[config.mk]
export PLATFORM = ihp-sg13g2
export DESIGN_NAME = mul_div_unit
export DESIGN_NICKNAME = d
export VERILOG_FILES = /design/src/rtl/mul_div_unit.sv
export SDC_FILE = /design/constraint.sdc
export NUM_CORES = 1
export LEC_CHECK = 0
export ABC_CLOCK_PERIOD_IN_PS = 4600
export BUFFER_PORTS_ARGS = -buffer_cell sg13g2_buf_2
export CORE_MARGIN = 17
export CORE_UTILIZATION = 45
export DETAILED_ROUTE_END_ITERATION = 10
export PLACE_DENSITY = 0.6
export SYNTH_ARGS = -nofsm -noshare
export SYNTH_HDL_FRONTEND = slang
export SYNTH_SLANG_ARGS = --single-unit
[constraint.sdc]
create_clock -name CLK -period 4.6 [get_ports CLK]
set_clock_uncertainty 0.15 [all_clocks]
set_input_delay 0.92 -clock CLK [delete_from_list [all_inputs] [get_ports CLK]]
set_output_delay 0.92 -clock CLK [all_outputs]
set_load 0.01 [all_outputs]
[src/rtl/mul_div_unit.sv]
// rtl/mul_div_unit.sv - iterative multiply/divide unit (radix-2^DIGIT_BITS multiply, restoring divide)
module mul_div_unit #(
    parameter int WIDTH      = 32,  // even, >= 4
    parameter int DIGIT_BITS = 4    // must divide WIDTH
) (
    input  logic             CLK,
    input  logic             Reset,
    input  logic             Start,
    input  logic [1:0]       Op,
    input  logic [WIDTH-1:0] A,
    input  logic [WIDTH-1:0] B,
    output logic             Busy,
    output logic             Done,
    output logic [WIDTH-1:0] High,
    output logic [WIDTH-1:0] Low,
    output logic             DivByZero
);

    localparam int W     = WIDTH;
    localparam int D     = DIGIT_BITS;
    localparam int N     = W / D;
    localparam int CNT_W = $clog2(W + 1);
    localparam logic [CNT_W-1:0] MUL_LAST = CNT_W'(N - 1);
    localparam logic [CNT_W-1:0] DIV_LAST = CNT_W'(W - 1);

    typedef enum logic [1:0] {
        S_IDLE,
        S_MUL,
        S_DIV,
        S_FIX
    } state_t;

    state_t           state_q, state_d;
    // Multiply: {partial product high, remaining multiplier digits}.
    // Divide:   {partial remainder, dividend bits shifting into quotient}.
    logic [2*W-1:0]   acc_q, acc_d;
    // |A| for multiply, |B| for divide; the operand added/subtracted each step.
    logic [W-1:0]     opnd_q, opnd_d;
    logic [CNT_W-1:0] cnt_q, cnt_d;
    logic             neg_q, neg_d;          // product / quotient sign
    logic             neg_rem_q, neg_rem_d;  // remainder follows the dividend sign
    logic             zero_q, zero_d;        // divide with B == 0
    logic             is_div_q, is_div_d;
    logic [W-1:0]     high_q, high_d;
    logic [W-1:0]     low_q, low_d;
    logic             dbz_q, dbz_d;
    logic             done_q, done_d;

    logic             a_neg, b_neg;
    logic [W-1:0]     a_abs, b_abs;
    logic [D-1:0]     digit;
    logic [W+D-1:0]   partial;
    logic [2*W-1:0]   mul_next;
    logic [W:0]       trial;
    logic [2*W-1:0]   div_next;
    logic [2*W-1:0]   prod;

    // Operand magnitudes and one iteration step of each datapath
    always_comb begin
        a_neg    = Op[0] & A[W-1];
        b_neg    = Op[0] & B[W-1];
        a_abs    = a_neg ? -A : A;
        b_abs    = b_neg ? -B : B;
        digit    = acc_q[D-1:0];
        partial  = {{D{1'b0}}, acc_q[2*W-1:W]}
                 + ({{D{1'b0}}, opnd_q} * {{W{1'b0}}, digit});
        mul_next = {partial, acc_q[W-1:D]};
        trial    = {acc_q[2*W-1:W], acc_q[W-1]} - {1'b0, opnd_q};
        if (!trial[W]) begin
            div_next = {trial[W-1:0], acc_q[W-2:0], 1'b1};
        end else begin
            div_next = {acc_q[2*W-2:0], 1'b0};
        end
        prod = neg_q ? -acc_q : acc_q;
    end

    // Controller next state and register updates
    always_comb begin
        state_d   = state_q;
        acc_d     = acc_q;
        opnd_d    = opnd_q;
        cnt_d     = cnt_q;
        neg_d     = neg_q;
        neg_rem_d = neg_rem_q;
        zero_d    = zero_q;
        is_div_d  = is_div_q;
        high_d    = high_q;
        low_d     = low_q;
        dbz_d     = dbz_q;
        done_d    = 1'b0;
        unique case (state_q)
            S_IDLE: begin
                if (Start) begin
                    cnt_d     = '0;
                    is_div_d  = Op[1];
                    neg_d     = a_neg ^ b_neg;
                    neg_rem_d = a_neg;
                    if (Op[1]) begin
                        opnd_d = b_abs;
                        zero_d = (B == '0);
                        if (B == '0) begin
                            // raw A is kept so FIX can return it as the remainder
                            acc_d   = {{W{1'b0}}, A};
                            state_d = S_FIX;
                        end else begin
                            acc_d   = {{W{1'b0}}, a_abs};
                            state_d = S_DIV;
                        end
                    end else begin
                        opnd_d  = a_abs;
                        zero_d  = 1'b0;
                        acc_d   = {{W{1'b0}}, b_abs};
                        state_d = S_MUL;
                    end
                end
            end
            S_MUL: begin
                acc_d = mul_next;
                cnt_d = cnt_q + CNT_W'(1);
                if (cnt_q == MUL_LAST) begin
                    state_d = S_FIX;
                end
            end
            S_DIV: begin
                acc_d = div_next;
                cnt_d = cnt_q + CNT_W'(1);
                if (cnt_q == DIV_LAST) begin
                    state_d = S_FIX;
                end
            end
            S_FIX: begin
                if (zero_q) begin
                    high_d = acc_q[W-1:0];
                    low_d  = '1;
                    dbz_d  = 1'b1;
                end else if (is_div_q) begin
                    // most-negative / -1 wraps back to most-negative here
                    low_d  = neg_q ? -acc_q[W-1:0] : acc_q[W-1:0];
                    high_d = neg_rem_q ? -acc_q[2*W-1:W] : acc_q[2*W-1:W];
                    dbz_d  = 1'b0;
                end else begin
                    {high_d, low_d} = prod;
                    dbz_d  = 1'b0;
                end
                done_d  = 1'b1;
                state_d = S_IDLE;
            end
            default: state_d = S_IDLE;
        endcase
    end

    // State registers, cleared immediately by reset
    always_ff @(posedge CLK or negedge Reset) begin
        if (!Reset) begin
            state_q   <= S_IDLE;
            acc_q     <= '0;
            opnd_q    <= '0;
            cnt_q     <= '0;
            neg_q     <= 1'b0;
            neg_rem_q <= 1'b0;
            zero_q    <= 1'b0;
            is_div_q  <= 1'b0;
            high_q    <= '0;
            low_q     <= '0;
            dbz_q     <= 1'b0;
            done_q    <= 1'b0;
        end else begin
            state_q   <= state_d;
            acc_q     <= acc_d;
            opnd_q    <= opnd_d;
            cnt_q     <= cnt_d;
            neg_q     <= neg_d;
            neg_rem_q <= neg_rem_d;
            zero_q    <= zero_d;
            is_div_q  <= is_div_d;
            high_q    <= high_d;
            low_q     <= low_d;
            dbz_q     <= dbz_d;
            done_q    <= done_d;
        end
    end

    assign Busy      = (state_q != S_IDLE);
    assign Done      = done_q;
    assign High      = high_q;
    assign Low       = low_q;
    assign DivByZero = dbz_q;

endmodule

==> run metrics <==
Die ar. just over 0.1 sq mm; CTS tree done; tap cells 0; Max clock buf depth 3; Clock Tree Root buf_16; core region area 0.07908 sq mm; Slew Viols, Final 0; All-Layer GR Usage a little under an eighth; DR pass1 iterations 5; Fmax achieved ~230 MHz; Synth Area per Inst roughly 12 sq um; WL final 90,740 microns; max-fanout violation count 1; vias in the first global route a little under 20k; FF+latch count, synth 174; status finished with violations; Cell Area, Synth about 0.036 sq mm; Final setup viols 0; initial drt markers around 1.6k; grt ovf 0; Post-DP HPWL around 75,000 microns; Max FO, Critical Path 7; Mapped Nets between 3k and 4k; Slew HR between 70% and 80%; Placer Congestion 0.5262; post-route ant nets 0; count of unique library cells instantiated by Yosys 40; first-pass GRT wire length about 140,000 microns; Via density between 6 and 7; minimum clock period around 4300 ps; PortBufs roughly 140; CP Capture Type register; DRC violations left 0; Data arrival, critical path 4310 ps; HP Class reg2reg; final period utilization between 90 and 100%; initial antenna violation count 0; CP Launch Type register; Top FF cell, synth dfrbpq_1; Starting Density between 40% and 50%; TNS Setup 0 ps; die width 317.2 microns; largest net degree at the start of global routing 17; Ports roughly 140; sequential fraction of the synthesis area about a quarter; failing checks max-fanout violations; wire length per cell 29.42 microns; WS Path Type reg2reg; chip height approximately 320 microns; unrepaired setup endpoints after global routing false; Worst Tran Pin Value approximately 720 ps; maxcap violations 0; CTS Hold Bufs 0; routed via count 20.22k; Area Overhead vs Synth 6.953%; share of cells above drive strength 1 around 7.4%; CTS Buf Count 49; Clock Latency Late Sink around 300 ps; Layout Nets 3,141; synthesized netlist cell count roughly 3.0k; FP Rows 74; ANT cells 0; Clock Sinks about 170; H-tree levels 5; clock-pin slew on the worst setup and hold paths ~20 ps; Critical Path RT roughly 4600 ps; YS warnings 1; final hold vios 0
==> area by class of cell <==
cell class	instances	area [sq um]
fill	4876	40480
multi-input combinational	2297	23750
sequential	174	8524
timing repair buffer	402	3219
clock buffer	49	2223
clock inverter	14	76.20
inverter	148	807.4
==> sequential cells by signal (all words and copies together) (netlist names) <==
signal,cells
acc_q,64
High,32
Low,32
opnd_q,32
cnt_q,6
state_q,2
DivByZero,1
Done,1
is_div_q,1
neg_q,1
neg_rem_q,1
zero_q,1
==> metal layers <==
layer	part of all wire (%)	vias to the layer above	GRT usage, %	wire [microns]
Metal5	0.23	-	0.05389	209
Metal4	4.4	17	0.2151	3998
Metal3	44	670	18.11	39850
Metal2	51	9363	28.52	46680
Metal1	-	10170	-	-
==> repair_timing <==
action                     CTS  global route
setup buffers                0            11
setup endpoints to repair    0             8
gates resized for setup      0            13
==> cells in the mapped netlist, types with 16 or more instances <==
library cell	n	area (sq um)
a21o_1	38	482.6
a21oi_1	189	1715
a221oi_1	49	711.2
a22oi_1	109	1182
and2_1	44	399.2
and3_1	17	215.9
buf_1	256	1858
buf_2	53	480.8
buf_4	17	246.8
buf_8	19	448.2
dfrbpq_1	174	8524
inv_1	147	800.2
mux2_1	32	580.6
nand2_1	403	2925
nand2b_1	93	843.7
nand3_1	48	435.5
nand4_1	29	315.7
nor2_1	252	1829
nor2b_1	58	526.2
nor3_1	62	562.5
nor4_1	16	174.2
o21ai_1	321	2912
or2_1	36	326.6
xnor2_1	330	4790
xor2_1	105	1524
==> final timing paths <==
kind	start	end	slack [ps]	depth (start not counted)
worst max-delay path	acc_q[0]	High[27]	310	18
worst min-delay path	High[7]	High[7]	130	2
worst max register to register	acc_q[0]	High[27]	310	18
worst min register to register	High[7]	High[7]	130	2
max in group asynchronous	Reset	High[0]	2570	5
min in group asynchronous	Reset	High[24]	760	1
==> critical path, cell delays in order, from the launching register on <==
cell and delay (ps):
dfrbpq_1 260, or4_1 300, nor4_2 170, and4_1 260
nand4_1 230, nor4_2 230, and4_1 260, and4_1 260
and4_2 230, nand2_2 80, or4_1 220, or3_1 250
o21ai_1 220, o21ai_1 140, a21oi_2 200, o21ai_1 100
xnor2_1 120, o21ai_1 330, mux2_1 170
==> cells by family after synthesis <==
group | share of synthesized area (%)
DFF | 23.62
xor gates and xnor gates | 17.50
buffers and inverters | 10.77
and+or+nand+nor | 25.69
AOI/OAI and AO/OA | 19.65
muxes | 2.771
==> through the flow <==
stage	hold WS [ps]	setup WS (ps)	cells	utilization, %	area, sq um
2_1_floorplan	121.9	691.8	2965	-	36090
3_3_place_gp	124.7	229.6	3010	45.68	36120
3_5_place_dp	127.9	219.3	3010	45.68	36120
4_1_cts	133.6	179.2	3073	48.58	38420
5_1_grt	142.8	1.385	3084	48.81	38600
6_report	131.4	313.1	3084	48.81	38600
==> cell usage in the layout, fill, tap and decap left out <==
cell type  count
a21o_1        38
buf_8          1
a22oi_1      109
and4_2         1
nand2b_2       1
mux2_1        32
nor3_2         2
buf_16        49
a21oi_1      188
nand2_1      402
nand2b_1      93
buf_1        253
nor2_1       252
nor2b_1       58
nor3_1        61
inv_2          1
mux4_1        11
nor2_2         2
a21oi_2        7
or4_1         13
and2_1        44
and2_2         1
dfrbpq_1     174
and4_1         4
nor4_2        12
buf_4          3
or2_1         36
nand3_1       48
nand4_1       29
buf_2        145
o21ai_1      321
nand2_2        3
or3_1          6
xor2_1       105
nand3b_1      11
inv_1        161
a221oi_1      49
and3_1        17
nor4_1        11
xnor2_1      330
Power is not shown: default switching activity piles up to over one toggle a cycle in this logic, so the estimate is an artifact.
